### src/rtl/countdown_timer_main_pkg.sv
// Shared definitions for the countdown timer: state encodings, time units and
// small arithmetic helpers used by the datapath and LED decode.
package countdown_timer_main_pkg;

  localparam int TIME_W     = 19;
  localparam int CS_PER_SEC = 100;
  localparam int CS_PER_MIN = 6000;

  localparam logic [1:0] ST_IDLE    = 2'd0;
  localparam logic [1:0] ST_RUN     = 2'd1;
  localparam logic [1:0] ST_PAUSE   = 2'd2;
  localparam logic [1:0] ST_EXPIRED = 2'd3;

  typedef logic [TIME_W-1:0] time_t;

  // Sum is formed one bit wider so an overflow past max_val is caught before truncation.
  function automatic time_t sat_add(input time_t base, input time_t inc, input time_t max_val);
    logic [TIME_W:0] sum;
    sum = {1'b0, base} + {1'b0, inc};
    if (sum > {1'b0, max_val}) return max_val;
    return sum[TIME_W-1:0];
  endfunction

  function automatic logic [9:0] spot_led(input time_t t);
    time_t      secs;
    logic [3:0] digit;
    secs  = t / time_t'(CS_PER_SEC);
    digit = 4'(secs % time_t'(10));
    return 10'd1 << digit;
  endfunction

endpackage

### src/rtl/countdown_timer_main_key_edge_detect.sv
// Active-low pushbutton conditioner: two-flop synchroniser followed by a
// registered falling-edge detector giving one press pulse per key push.
module key_edge_detect (
  input  logic clk,
  input  logic rst,
  input  logic key_n,
  output logic press
);

  logic sync1, sync2, sync3;

  always_ff @(posedge clk or posedge rst) begin
    if (rst) begin
      sync1 <= 1'b1;
      sync2 <= 1'b1;
      sync3 <= 1'b1;
      press <= 1'b0;
    end else begin
      sync1 <= key_n;
      sync2 <= sync1;
      sync3 <= sync2;
      press <= sync3 & ~sync2;
    end
  end

endmodule

### src/rtl/countdown_timer_main.sv
// Countdown timer: MM:SS preset from keys, centisecond countdown, pause/resume,
// expiry flag with blinking LEDs. time_left is in centiseconds.
module countdown_timer_main
  import countdown_timer_main_pkg::*;
#(
  parameter int TICK_DIV = 500000,
  parameter int MAX_TIME = 359999,
  parameter int BLINK_CS = 25
) (
  input  logic              clk,
  input  logic              rst,
  input  logic              key3,
  input  logic              key2,
  input  logic              key1,
  input  logic              key0,
  output logic [TIME_W-1:0] time_left,
  output logic              expired,
  output logic [9:0]        led
);

  localparam int    PS_W  = $clog2(TICK_DIV + 1);
  localparam int    BC_W  = $clog2(BLINK_CS + 1);
  localparam time_t MAX_T = time_t'(MAX_TIME);

  logic p0, p1, p2, p3;
  logic go0, go1, go2, go3, any_key, tick;

  logic [1:0]      state, state_nx;
  time_t           preset, preset_nx, time_nx;
  logic [PS_W-1:0] prescaler, prescaler_nx;
  logic [BC_W-1:0] blink_cnt, blink_cnt_nx;
  logic            blink, blink_nx;
  logic            expired_nx;
  logic [9:0]      led_nx;

  key_edge_detect u_key0 (.clk(clk), .rst(rst), .key_n(key0), .press(p0));
  key_edge_detect u_key1 (.clk(clk), .rst(rst), .key_n(key1), .press(p1));
  key_edge_detect u_key2 (.clk(clk), .rst(rst), .key_n(key2), .press(p2));
  key_edge_detect u_key3 (.clk(clk), .rst(rst), .key_n(key3), .press(p3));

  // Only the highest-priority pulse of a cycle is acted on.
  assign go0     = p0;
  assign go3     = p3 & ~p0;
  assign go2     = p2 & ~p0 & ~p3;
  assign go1     = p1 & ~p0 & ~p3 & ~p2;
  assign any_key = p0 | p1 | p2 | p3;

  assign tick = ((state == ST_RUN) || (state == ST_EXPIRED)) &&
                (prescaler == PS_W'(TICK_DIV - 1));

  always_comb begin
    state_nx  = state;
    time_nx   = time_left;
    preset_nx = preset;
    case (state)
      ST_IDLE: begin
        if (go0) time_nx = '0;
        else if (go3) begin
          if (time_left != '0) begin
            preset_nx = time_left;
            state_nx  = ST_RUN;
          end
        end
        else if (go2) time_nx = sat_add(time_left, time_t'(CS_PER_MIN), MAX_T);
        else if (go1) time_nx = sat_add(time_left, time_t'(CS_PER_SEC), MAX_T);
      end
      ST_RUN: begin
        if (go0) begin
          state_nx = ST_IDLE;
          time_nx  = preset;
        end else begin
          if (go3) state_nx = ST_PAUSE;
          // Expiry on the same tick as a pause request overrides the pause.
          if (tick && (time_left != '0)) begin
            time_nx = time_left - time_t'(1);
            if (time_left == time_t'(1)) state_nx = ST_EXPIRED;
          end
        end
      end
      ST_PAUSE: begin
        if (go0) begin
          state_nx = ST_IDLE;
          time_nx  = preset;
        end else if (go3) state_nx = ST_RUN;
      end
      default: begin
        time_nx = '0;
        if (any_key) begin
          state_nx = ST_IDLE;
          time_nx  = preset;
        end
      end
    endcase
  end

  always_comb begin
    prescaler_nx = prescaler;
    if ((state_nx == ST_IDLE) || ((state == ST_IDLE) && (state_nx == ST_RUN)))
      prescaler_nx = '0;
    else if ((state == ST_RUN) || (state == ST_EXPIRED))
      prescaler_nx = tick ? '0 : prescaler + PS_W'(1);

    blink_cnt_nx = blink_cnt;
    blink_nx     = blink;
    if ((state != ST_EXPIRED) || (state_nx != ST_EXPIRED)) begin
      blink_cnt_nx = '0;
      blink_nx     = 1'b0;
    end else if (tick) begin
      if (blink_cnt == BC_W'(BLINK_CS - 1)) begin
        blink_cnt_nx = '0;
        blink_nx     = ~blink;
      end else blink_cnt_nx = blink_cnt + BC_W'(1);
    end

    expired_nx = (state_nx == ST_EXPIRED);
    case (state_nx)
      ST_IDLE:           led_nx = '0;
      ST_RUN, ST_PAUSE:  led_nx = spot_led(time_nx);
      default:           led_nx = blink_nx ? 10'h3FF : 10'h000;
    endcase
  end

  always_ff @(posedge clk or posedge rst) begin
    if (rst) begin
      state     <= ST_IDLE;
      time_left <= '0;
      preset    <= '0;
      prescaler <= '0;
      blink_cnt <= '0;
      blink     <= 1'b0;
      expired   <= 1'b0;
      led       <= '0;
    end else begin
      state     <= state_nx;
      time_left <= time_nx;
      preset    <= preset_nx;
      prescaler <= prescaler_nx;
      blink_cnt <= blink_cnt_nx;
      blink     <= blink_nx;
      expired   <= expired_nx;
      led       <= led_nx;
    end
  end

endmodule

### config.mk
export PLATFORM = asap7
export DESIGN_NAME = countdown_timer_main
export DESIGN_NICKNAME = d
export VERILOG_FILES = /design/src/rtl/countdown_timer_main_pkg.sv /design/src/rtl/countdown_timer_main_key_edge_detect.sv /design/src/rtl/countdown_timer_main.sv
export SDC_FILE = /design/constraint.sdc
export NUM_CORES = 1
export LEC_CHECK = 0
export BUFFER_PORTS_ARGS = -buffer_cell BUFx2_ASAP7_75t_R
export CORE_ASPECT_RATIO = 1.25
export CORE_MARGIN = 1
export CORE_UTILIZATION = 36
export CORNER = WC
export CTS_BUF_LIST = BUFx16f_ASAP7_75t_R
export DETAILED_ROUTE_END_ITERATION = 7
export GPL_TIMING_DRIVEN = 0
export SLEW_MARGIN = 25
export SYNTH_ARGS = -nofsm -noshare
export SYNTH_HDL_FRONTEND = slang
export SYNTH_SLANG_ARGS = --single-unit
### constraint.sdc
# times in ps, capacitances in fF
create_clock -name clk -period 2130 [get_ports clk]
set_clock_uncertainty 20 [all_clocks]
set_input_delay 106.5 -clock clk [delete_from_list [all_inputs] [get_ports clk]]
set_output_delay 106.5 -clock clk [all_outputs]
set_load 1 [all_outputs]
Word level (Yosys, flattened, before mapping)
Index checks and enable logic that the tools add are counted.
- bits in writable memories: 0
- register bits: 92
- memory bits (read-only): 0
- memories kept: 0
- latch bits: 0
- input bits: 6
- output and inout port bits: 30
- word-level logic and storage cells: 125
- divide/modulo/power cells: 2
- shift-type cells: 1
- $lt $le $gt $ge: 2
- bitwise logic cells: 21
- reductions and logical operators: 13
- eq/ne operators: 11
- add/subtract/negate cells: 5
- muxes and demuxes: 46
- $mul: 0
- operator list (operator ; count):
    $mux 19 ; 15
    $pmux 19 s3 ; 1
    $gt 20x19->1 const B ; 2
    $add 19x13->20 const B ; 1
    $add 19x7->20 const B ; 1
    $mux 2 ; 10
    $pmux 10 s2 ; 1
    $add 19x1->19 const B ; 1
    $div 19x7->19 const B ; 1
    $eq 19x1->1 const B ; 1
    $eq 19x19->1 const B ; 1
    $mod 19x4->19 const B ; 1
    $reduce_bool 19->1 ; 1
    $sub 19x1->19 const B ; 1
    $mux 5 ; 3
    $mux 1 ; 14
    $and 1x1->1 ; 10
    $mux 10 ; 1
    $shl 1x4->10 const A ; 1
    $eq 2x2->1 const B ; 4
    $not 1->1 ; 8
    $pmux 2 s3 ; 1
    $add 5x1->5 const B ; 1
    $eq 5x5->1 const B ; 1
    other kinds (9) ; 19

Logic depth before layout (Yosys ltp)
Gate-level depths: netlist of run 1.
- word-level depth: 19
- depth in mapped cells: 47
- depth with buffers taken out: 36

By module
From an unflattened synthesis of run 1, not the netlist that was laid out.
- cells, all modules: 1151
- area total of the unflattened synthesis: 143.905 sq um
- by module, submodules not included (module ; sequential area each (sq um) ; times used ; cells an instance ; area an instance (sq um)):
    countdown_timer_main ; 28.810 ; 1 ; 1111 ; 136.206
    key_edge_detect ; 1.516 ; 4 ; 10 ; 1.925

Worst setup path after synthesis of run 1
OpenSTA, ideal clock, no wires.
- path kind: register -> register
- start point: register state[0]
- end point: register led[0]
- cell stages (with the launch flop): 44
- slack: -60.5 ps
- data required time: 2074.9 ps
- path buffers: 7
- library setup time: 35.1 ps
- arrival time: 2135.4 ps
- period minus slack after synthesis: 2190.5 ps
- cell sequence: DFFASRHQNx1 > BUFx6f > OR5x1 > BUFx3 > NOR3x2 > AND5x2 > AND3x1 > XNOR2x1 > AOI221x1 > INVx4 > OA211x2 > OR5x1 > AO21x1 > AO21x1 > OAI21x1 > OA31x2 > XNOR2x2 > AO32x2 > [... 8 more ...] > OA31x2 > XNOR2x2 > AO21x1 > AO22x1 > AO21x1 > BUFx2 > OA211x2 > OA211x2 > BUFx6f > OA211x2 > OR4x1 > OR4x1 > AND3x2 > BUFx3 > MAJx2 > AOI211x1 > OR3x2 > AO31x2
- elaborated cells between the ends (all ways): 35
- those cells by class: 2 x div; 7 x eq/ne; 1 x shift; 18 x mux; 7 x reduce/logical
- RTL lines (element ; line ; source):
    start, declared ; countdown_timer_main.sv:28 ; logic [1:0] state, state_nx;
    start signal, assigned ; countdown_timer_main.sv:134 ; state <= state_nx;
    $eq 2x1->1 or $eq 2x2->1 (tied branches) ; countdown_timer_main.sv:48, countdown_timer_main.sv:55 ;
    $logic_or 1x1->1 ; countdown_timer_main.sv:48 ; assign tick = ((state == ST_RUN) || (state == ST_EXPIRED)) &&
    $logic_and 1x1->1 ; countdown_timer_main.sv:48 ;
    $logic_and 1x1->1 ; countdown_timer_main.sv:74 ; if (tick && (time_left != '0)) begin
    $mux 19 ; countdown_timer_main.sv:74 ;
    $mux 19 ; countdown_timer_main.sv:68 ; if (go0) begin
    $pmux 19 s3 (*) ; countdown_timer_main.sv:55 ; case (state)
    via time_nx[13] ; countdown_timer_main.sv:29 ; time_t preset, preset_nx, time_nx;
    $div 19x7->19 (*) ; countdown_timer_main_pkg.sv:27 ; secs = t / time_t'(CS_PER_SEC);
    $mod 19x4->19 (*) ; countdown_timer_main_pkg.sv:28 ; digit = 4'(secs % time_t'(10));
    $shl 1x4->10 (*) ; countdown_timer_main_pkg.sv:29 ; return 10'd1 << digit;
    $pmux 10 s2 (*) ; countdown_timer_main.sv:116 ; case (state_nx)
    via led_nx[0] ; countdown_timer_main.sv:34 ; logic [9:0] led_nx;
    end signal, assigned ; countdown_timer_main.sv:141 ; led <= led_nx;
    end, declared ; countdown_timer_main.sv:18 ; output logic [9:0] led
The timed path passes the listed nets; every way through them passes the cells marked *.
A chain may end at the register's enable or synchronous reset.

Worst setup path after layout of run 1
- start point: register time_left[12]
- end point: register led[1]
- word-level cells in the longest chain between the ends: 18
- elaborated cells between the ends (all ways): 48
- those cells by class: 3 x add/sub; 2 x div; 2 x order compare; 4 x eq/ne; 1 x shift; 31 x mux; 5 x reduce/logical
- ends and longest elaborated chain (element ; line ; source):
    start, declared ; countdown_timer_main.sv:16 ; output logic [TIME_W-1:0] time_left,
    start signal, assigned ; countdown_timer_main.sv:135 ; time_left <= time_nx;
    $add 19x7->20 ; countdown_timer_main_pkg.sv:19 ; sum = {1'b0, base} + {1'b0, inc};
    $gt 20x19->1 ; countdown_timer_main_pkg.sv:20 ; if (sum > {1'b0, max_val}) return max_val;
    $mux 1 ; countdown_timer_main_pkg.sv:20 ;
    $mux 1 ; countdown_timer_main.sv:65 ; else if (go1) time_nx = sat_add(time_left, time_t'(CS_PER_SEC), MAX_T);
    $mux 1 ; countdown_timer_main.sv:64 ; else if (go2) time_nx = sat_add(time_left, time_t'(CS_PER_MIN), MAX_T);
    $mux 1 ; countdown_timer_main.sv:58 ; else if (go3) begin
    $mux 1 ; countdown_timer_main.sv:57 ; if (go0) time_nx = '0;
    $mux 1 ; countdown_timer_main.sv:55 ;
    [... 3 more ...] ; n/a ;
    $mux 19 ; countdown_timer_main.sv:58 ;
    $mux 19 ; countdown_timer_main.sv:57 ;
    $pmux 19 s3 ; countdown_timer_main.sv:55 ;
    $div 19x7->19 ; countdown_timer_main_pkg.sv:27 ;
    $mod 19x4->19 ; countdown_timer_main_pkg.sv:28 ;
    $shl 1x4->10 ; countdown_timer_main_pkg.sv:29 ;
    $pmux 10 s2 (*) ; countdown_timer_main.sv:116 ;
    via led_nx[1] ; countdown_timer_main.sv:34 ;
The timed path passes the listed nets; every way through them passes the cells marked *. The select of a mux whose other input is x is not followed.

==> results.toml, run 1 <==
[run_status]
status = "finished, violations left"
violations = "setup timing"

[floorplan]
die_area_um2 = 494
io-pin-count = 36
fp.dieW_um = 20.1
initial_core_util = 0.364
core_area_um2 = 404
die_y_um = 24.6
row_count = 83

[synth]
netlist_top_cells_area = "DFFASRHQNx1, OA21x2, NAND2x1"
yosysTopAreaCellShare = 0.237
synth_warnings = 1
seq_area_frac_synth = 0.237
synth_cell_types = 54
synthTopCellsByCount = "DFFASRHQNx1, NAND2x1, AO21x1, INVx1, AND3x1"
synth-main-ff-cell = "DFFASRHQNx1"
syn_avg_cell_area_um2 = 0.126
synth_most_common_cell = "DFFASRHQNx1"
netlist_area_um2 = 147
synth_cells = 1166
async_flop_share = 1.00
synth_top_cell_by_area = "DFFASRHQNx1"
ys_ff_latch = 92

[detailed_routing]
routed_via_density = 7.59
m3WireLength_um = 1930
drt_iter0_drc = 281
drt-m2-wl_um = 1280
dr_wl_m4_um = 235
drt_wl_total_um = 3490
ant_nets = 0
vias = 12000
first_pass_iters = 4
top_layer = "M5"
drc = 0
routedWlPerCell_um = 2.22

[job]
cap_violations = 0

[worst_hold_path]
hold_path.class = "input pin to flip-flop"

[setup_path]
critical_path.max_fanout = 8
cpLargestDelayFamily = "compound AO/OA/AOI/OAI gates"
worstSetupPathType = "flip-flop to flip-flop"
critPathLaunchType = "flip-flop"
cp.required_ps = 2144
path_buf_inv = 5
cp_slowest_stage_delay_ps = 100
cp_data_arrival_time_ps = 2159
cp-end-kind = "flip-flop"
crit_path_top_delay_cell = "DFFASRHQNx1"

[clock_tree]
htreeDepth = 3
clk_path_buf_depth = 2
clock-sinks = 92
path_clk_slew_ps = 19
insertion_delay_ps = 71
ctsRootBufferMaster = "BUFx16f"
cts_made_buffers = 9
tritoncts = "built"

[grt]
grt_max_degree = 30
grt-ovfl-total = 0
grt_usage = 0.0849
grt_pass1_vias = 10900
grt_pass1_wl_um = 5520

[sta]
setup_ws_ps = -14.7
fmax_ghz = 0.466
final_max_slew_viol_count = 0
fin_crit_sh = 1.01
finalSetupViolations = 10
tightestPinTransition_ps = 137
hold_viol = 0
layout_min_cycle_time_ps = 2145
slew_headroom = 0.572
grt_setup_unrepaired = "yes"

[final_layout]
nNetsFinal = 1410
post-route-util = 0.427
layout-drive-gt1-share = 0.413
area_delta_synth_final_pct = 17.5
diodes = 0

[place]
gp_congestion = 0.582
portBuffers = 35
hpwl_um = 2630
## registers in the layout (all words and copies together), names as in the netlist, 2 cells and up
signal and cells:
prescaler 19, preset 19, time_left 19, led 10, blink_cnt 5, state 2
## layout make-up
cell class / instances / area, um2
fill: 2099 / 231
multi-input combinational: 910 / 103
sequential: 92 / 34.9
timing repair buffer: 142 / 12.0
buffer: 67 / 6.28
tap: 166 / 4.84
inverter: 90 / 4.10
tie: 92 / 4.02
clock buffer: 9 / 2.89
clock inverter: 7 / 1.14
## cell usage in the layout (no fill, tap or decap), drive strengths merged, types with 12 or more instances in the layout
| cell | instances |
|---|---|
| INV | 95 |
| OA211 | 34 |
| OAI22 | 12 |
| AOI211 | 16 |
| AOI21 | 25 |
| AO211 | 12 |
| AO221 | 15 |
| DFFASRHQN | 92 |
| BUF | 218 |
| TIEHI | 92 |
| OR3 | 67 |
| AO31 | 20 |
| OR4 | 25 |
| OA21 | 77 |
| OR2 | 24 |
| NAND2 | 88 |
| AND4 | 28 |
| OAI21 | 36 |
| XNOR2 | 49 |
| AND3 | 79 |
| NOR2 | 43 |
| AO21 | 87 |
| AND2 | 76 |
## logic make-up after synthesis
group,synth area share
buffers and inverters,0.0691
and+or+nand+nor,0.298
DFF,0.237
xor gates and xnor gates,0.0625
adders and majority gates,0.00268
AOI/OAI and AO/OA,0.331
other,0.000298
## metrics by stage
| stage | cell area [um2] | hold WS, ps | cells | worst slack (ps) | setup TNS [ps] |
|---|---|---|---|---|---|
| after floorplan | 151 | 47.2 | 1257 | -25.5 | -250 |
| after global placement | 159 | 47.5 | 1458 | -173 | -1694 |
| after detailed placement | 160 | 48.2 | 1461 | -185 | -1803 |
| after CTS | 171 | 12.6 | 1561 | -2.09 | -2.09 |
| after global routing | 173 | 12.7 | 1575 | -60.1 | -571 |
| final | 173 | 17.1 | 1575 | -14.7 | -105 |
## worst reg2reg max path: cells and delay by family, from the launching register on
kind	cells	stage delay, ps
and+or+nand+nor	12	658
DFF	1	100
AOI/OAI and AO/OA	22	1105
buffers and inverters	5	180
adders and majority gates	1	45
## path summary, 6_finish.rpt
check	from	endpoint	slack, ps	cells past startpoint
max	time_left[12]$_DFF_PP0_	led[1]$_DFF_PP0_	-15	40
min in group asynchronous	rst	blink$_DFF_PP0_	34	2
max reg2reg	time_left[12]$_DFF_PP0_	led[1]$_DFF_PP0_	-15	40
max in group asynchronous	rst	u_key3.sync1$_DFF_PP1_	1903	4
min	key1	u_key1.sync1$_DFF_PP1_	17	1
min reg2reg	u_key1.sync1$_DFF_PP1_	u_key1.sync2$_DFF_PP1_	48	1
## routing by layer
metal,up-vias,GRT usage
M1,4635,-
M2,6759,0.184
M3,517,0.194
M4,42,0.0145
M5,0,0.0139
M6,0,0
M7,-,0
## what timing repair did
item	4_1_cts	5_1_grt
pin swaps	68	32
setup buffers	88	16
resized for setup	30	17
hold buffers	0	0
hold endpoints to repair	0	0
setup endpoints to repair	10	10
Power of run 1 is left out: the tool's default activity adds up to more than one toggle a clock period on the data nets, which glitch-free logic cannot reach.
==> inputs of run 2 (changes only) <==
--- a/config.mk
+++ b/config.mk
@@ -13,6 +13,7 @@
 export CTS_BUF_LIST = BUFx16f_ASAP7_75t_R
 export DETAILED_ROUTE_END_ITERATION = 7
 export GPL_TIMING_DRIVEN = 0
+export PLACE_DENSITY = 0.51
 export SLEW_MARGIN = 25
 export SYNTH_ARGS = -nofsm -noshare
 export SYNTH_HDL_FRONTEND = slang
==> run 2 against run 1 <==
  * The run still ends with setup timing unresolved
  * First-iteration DRC count up 8.5%
  * Maximum frequency decreased by 0.35%
  * Worst setup slack worse by 7.5 ps
  * Critical path depth rose by 1
  * Non-clock buffer count is 8 lower
  * Via count is 1.5% lower
  * Critical path type unchanged
  * Highest routed layer unchanged
==> results.toml, run 2 (synthesis results as in run 1) <==
[detailed_routing]
drt_wl_total_um = 3610
first_pass_iters = 4
routed_via_density = 7.52
ant_nets = 0
drc = 0
vias = 11800
drt_iter0_drc = 305
m3WireLength_um = 1940
drt-m2-wl_um = 1420
routedWlPerCell_um = 2.30
dr_wl_m4_um = 210
top_layer = "M5"

[grt]
grt_pass1_vias = 10800
grt-ovfl-total = 0
grt_max_degree = 28
grt_usage = 0.0882
grt_pass1_wl_um = 5670

[clock_tree]
tritoncts = "built"
path_clk_slew_ps = 18
ctsRootBufferMaster = "BUFx16f"
clk_path_buf_depth = 2
cts_made_buffers = 9
htreeDepth = 3
cts_hold_buffers = 0
insertion_delay_ps = 69
clock-sinks = 92

[final_layout]
area_delta_synth_final_pct = 16.7
layout-drive-gt1-share = 0.411
layout_common_cells = "BUFx2, DFFASRHQNx1, TIEHIx1"
diodes = 0
post-route-util = 0.424
finalNonFillerCells = 1567
nNetsFinal = 1402
reg.largest.list = "prescaler x19, preset x19, time_left x19"
final_common_cell = "BUFx2"

[setup_path]
critPathLaunchType = "flip-flop"
cp_slowest_stage_delay_ps = 109
worstSetupPathType = "flip-flop to flip-flop"
cpMostUsedCell = "OR4x1"
cp_data_arrival_time_ps = 2166
cp.required_ps = 2144
crit_path_top_delay_cell = "DFFASRHQNx1"
critical_path.max_fanout = 6
cp-end-kind = "flip-flop"

[run_status]
violations = "setup timing"
status = "finished, violations left"

[sta]
slew_headroom = 0.582
hold_viol = 0
grt_setup_unrepaired = "yes"
finalSetupViolations = 10
layout_min_cycle_time_ps = 2152
setup_ws_ps = -22.1
tightestPinTransition_ps = 134
timing.setup.tns_ps = -213
fin_crit_sh = 1.01
final_max_slew_viol_count = 0
fmax_ghz = 0.465

[place]
place_inst = 1461
dp_slack_ps = -195
gp_congestion = 0.574
hpwl_um = 2730
portBuffers = 35

[worst_hold_path]
hold_path.class = "input pin to flip-flop"

[floorplan]
initial_core_util = 0.364
fp.dieW_um = 20.1
core_area_um2 = 404
io-pin-count = 36
die_y_um = 24.6
die_area_um2 = 494
row_count = 83

[job]
cap_violations = 0
run 2: routing by layer:
metal / up-vias / GRT usage
M5: 0 / 0.0132
M4: 34 / 0.0171
M3: 426 / 0.196
M6: 0 / 0
M2: 6701 / 0.198
M1: 4618 / -
M7: - / 0
run 2: layout make-up:
cell class                      count  area (um2)
Timing Repair Buffer              133        11.4
Multi-Input combinational cell    910         103
Tap cell                          166        4.84
Fill cell                        2186         233
Clock inverter                      7       0.437
Sequential cell                    92        34.9
Buffer                             68        6.24
Inverter                           90        4.14
Tie cell                           92        4.02
Clock buffer                        9        2.89
run 2: final timing paths:
check / to / cells past startpoint / start / slack (ps)
max: led[8]$_DFF_PP0_ / 41 / time_left[11]$_DFF_PP0_ / -22
min: u_key1.sync1$_DFF_PP1_ / 1 / key1 / 19
max reg2reg: led[8]$_DFF_PP0_ / 41 / time_left[11]$_DFF_PP0_ / -22
min reg2reg: u_key2.sync2$_DFF_PP1_ / 1 / u_key2.sync1$_DFF_PP1_ / 48
max in group asynchronous: preset[8]$_DFFE_PP0P_ / 4 / rst / 1918
min in group asynchronous: prescaler[10]$_DFFE_PP0P_ / 2 / rst / 36
run 2: stage by stage:
| step | instance area, um2 | hold WS, ps |
|---|---|---|
| final | 171 | 19.0 |
| after global routing | 171 | 15.4 |
| after CTS | 170 | 14.0 |
| after detailed placement | 160 | 47.7 |
| after global placement | 159 | 47.5 |
| after floorplan | 151 | 47.2 |
run 2: what timing repair did:
item                                   in CTS  in global routing
setup endpoints to repair                  10                 10
setup buffers                              74                 21
endpoints found under the hold margin       0                  0
gates resized for setup                    36                 18
pin swaps                                  57                 51
run 2: worst max-delay path, delay by kind of cell, from the launching register on:
| family | cells | cell delay (ps) |
|---|---|---|
| adders and majority gates | 2 | 85 |
| DFF | 1 | 109 |
| AOI/OAI and AO/OA | 16 | 726 |
| and+or+nand+nor | 17 | 965 |
| buffers and inverters | 6 | 203 |
Power of run 2 is left out for the same reason.
==> inputs of run 3 (changes only) <==
--- a/config.mk
+++ b/config.mk
@@ -7,7 +7,7 @@
 export LEC_CHECK = 0
 export BUFFER_PORTS_ARGS = -buffer_cell BUFx2_ASAP7_75t_R
 export CORE_ASPECT_RATIO = 1.25
-export CORE_MARGIN = 1
+export CORE_MARGIN = 3
 export CORE_UTILIZATION = 36
 export CORNER = WC
 export CTS_BUF_LIST = BUFx16f_ASAP7_75t_R
==> run 3 against run 2 <==
  * The flow still finishes with violations (setup timing)
  * Final cell count grew 0.70%
  * Non-clock buffer count grew 13
  * Wire length grew 6.9%
  * Global-route usage shrank 2.3 points
  * Critical path type unchanged
==> results.toml, run 3 (synthesis results as in run 1) <==
[setup_path]
cp.depth = 42
cpLargestDelayFamily = "simple AND/OR/NAND/NOR gates"
cpMostUsedCell = "BUFx3"
r2r_start = "time_left[11]$_DFF_PP0_"
cp-end-kind = "flip-flop"
cp_slowest_stage_delay_ps = 112
crit_end = "led[7]$_DFF_PP0_"
critPathLaunchType = "flip-flop"
crit_path_top_delay_cell = "DFFASRHQNx1"
cp_data_arrival_time_ps = 2176
worstSetupPathType = "flip-flop to flip-flop"
rr_worst_depth = 42
cp.required_ps = 2149
critical_path.max_fanout = 8
reg2reg_slack_ps = -27
reg2reg_to = "led[7]$_DFF_PP0_"
crit_start = "time_left[11]$_DFF_PP0_"
path_buf_inv = 7

[final_layout]
final_common_cell = "BUFx2"
layout_common_cells = "BUFx2, DFFASRHQNx1, TIEHIx1"
layout-drive-gt1-share = 0.415
reg.largest.list = "prescaler x19, preset x19, time_left x19"
diodes = 0
area_delta_synth_final_pct = 17.5
nNetsFinal = 1415

[worst_hold_path]
hold_path.class = "input pin to flip-flop"

[sta]
grt_setup_unrepaired = "yes"
finalSetupViolations = 10
tightestPinTransition_ps = 129
layout_min_cycle_time_ps = 2157
holdWs_ps = 15.0
fin_crit_sh = 1.01
setup_ws_ps = -26.9
hold_viol = 0
final_max_slew_viol_count = 0
slew_headroom = 0.598
timing.setup.tns_ps = -214
fmax_ghz = 0.464

[grt]
use_m4 = 0.0133
grt_pass1_vias = 10700
busiest_layer = "M3"
grt_use_m2 = 0.132
m3_usage = 0.155
grt_max_degree = 25
grt-ovfl-total = 0
grt_usage = 0.0656
grt_pass1_wl_um = 5880

[detailed_routing]
vias = 12000
first_pass_iters = 6
drc = 0
routed_via_density = 7.60
routedWlPerCell_um = 2.45
drt_wl_total_um = 3860
ant_nets = 0
drt_iter0_drc = 308

[clock_tree]
clock-sinks = 92
ctsRootBufferMaster = "BUFx16f"
clk_path_buf_depth = 2
path_clk_slew_ps = 21
tritoncts = "built"
cts_made_buffers = 9
cts_hold_buffers = 0
insertion_delay_ps = 72
htreeDepth = 3

[floorplan]
initial_core_util = 0.368
row_count = 82
io-pin-count = 36
fp.dieW_um = 24.1
die_y_um = 28.6
core_area_um2 = 399
die_area_um2 = 688

[run_status]
status = "finished, violations left"
violations = "setup timing"

[place]
hpwl_um = 3020
gp_congestion = 0.590
portBuffers = 35

[job]
cap_violations = 0
run 3: through the flow:
stage | setup WS, ps | cell area [um2] | util | std cells
6_report | -26.9 | 173 | 0.432 | 1578
3_5_place_dp | -205 | 160 | 0.400 | 1460
3_3_place_gp | -207 | 158 | 0.397 | 1456
5_1_grt | -73.6 | 173 | 0.432 | 1578
4_1_cts | -47.4 | 171 | 0.428 | 1553
2_1_floorplan | -25.5 | 151 | - | 1257
run 3: how the worst min path moves through the flow:
stage | start | to | cells after the start
4_1_cts | key3 | u_key3.sync1$_DFF_PP1_ | 1
2_1_floorplan | u_key0.sync1$_DFF_PP1_ | u_key0.sync2$_DFF_PP1_ | 1
6_report | key3 | u_key3.sync1$_DFF_PP1_ | 1
3_5_place_dp | u_key2.sync1$_DFF_PP1_ | u_key2.sync2$_DFF_PP1_ | 1
5_1_grt | key3 | u_key3.sync1$_DFF_PP1_ | 1
3_3_place_gp | u_key2.sync1$_DFF_PP1_ | u_key2.sync2$_DFF_PP1_ | 1
run 3: cell type report:
cell class	count	area (um2)
plain buffers	66	5.80
clock buffers	9	2.89
repair buffers	148	12.4
tie cells	92	4.02
multi-input cells	910	103
well taps	164	4.78
inverters	90	4.11
clock inverters	7	1.21
fillers	2144	227
flip-flops and latches	92	34.9
run 3: what timing repair did:
action | 4_1_cts | 5_1_grt
endpoints found under the hold margin | 0 | 0
resized for setup | 30 | 10
setup buffers | 79 | 30
pin swaps | 54 | 67
endpoints found under the setup margin | 10 | 10
run 3: routing by layer:
layer	up-vias	wire length [um]
M1	4644	-
M2	6734	1370
M3	558	2200
M4	58	234
M5	2	62
M6	0	0
M7	-	0
Power of run 3 is left out for the same reason.
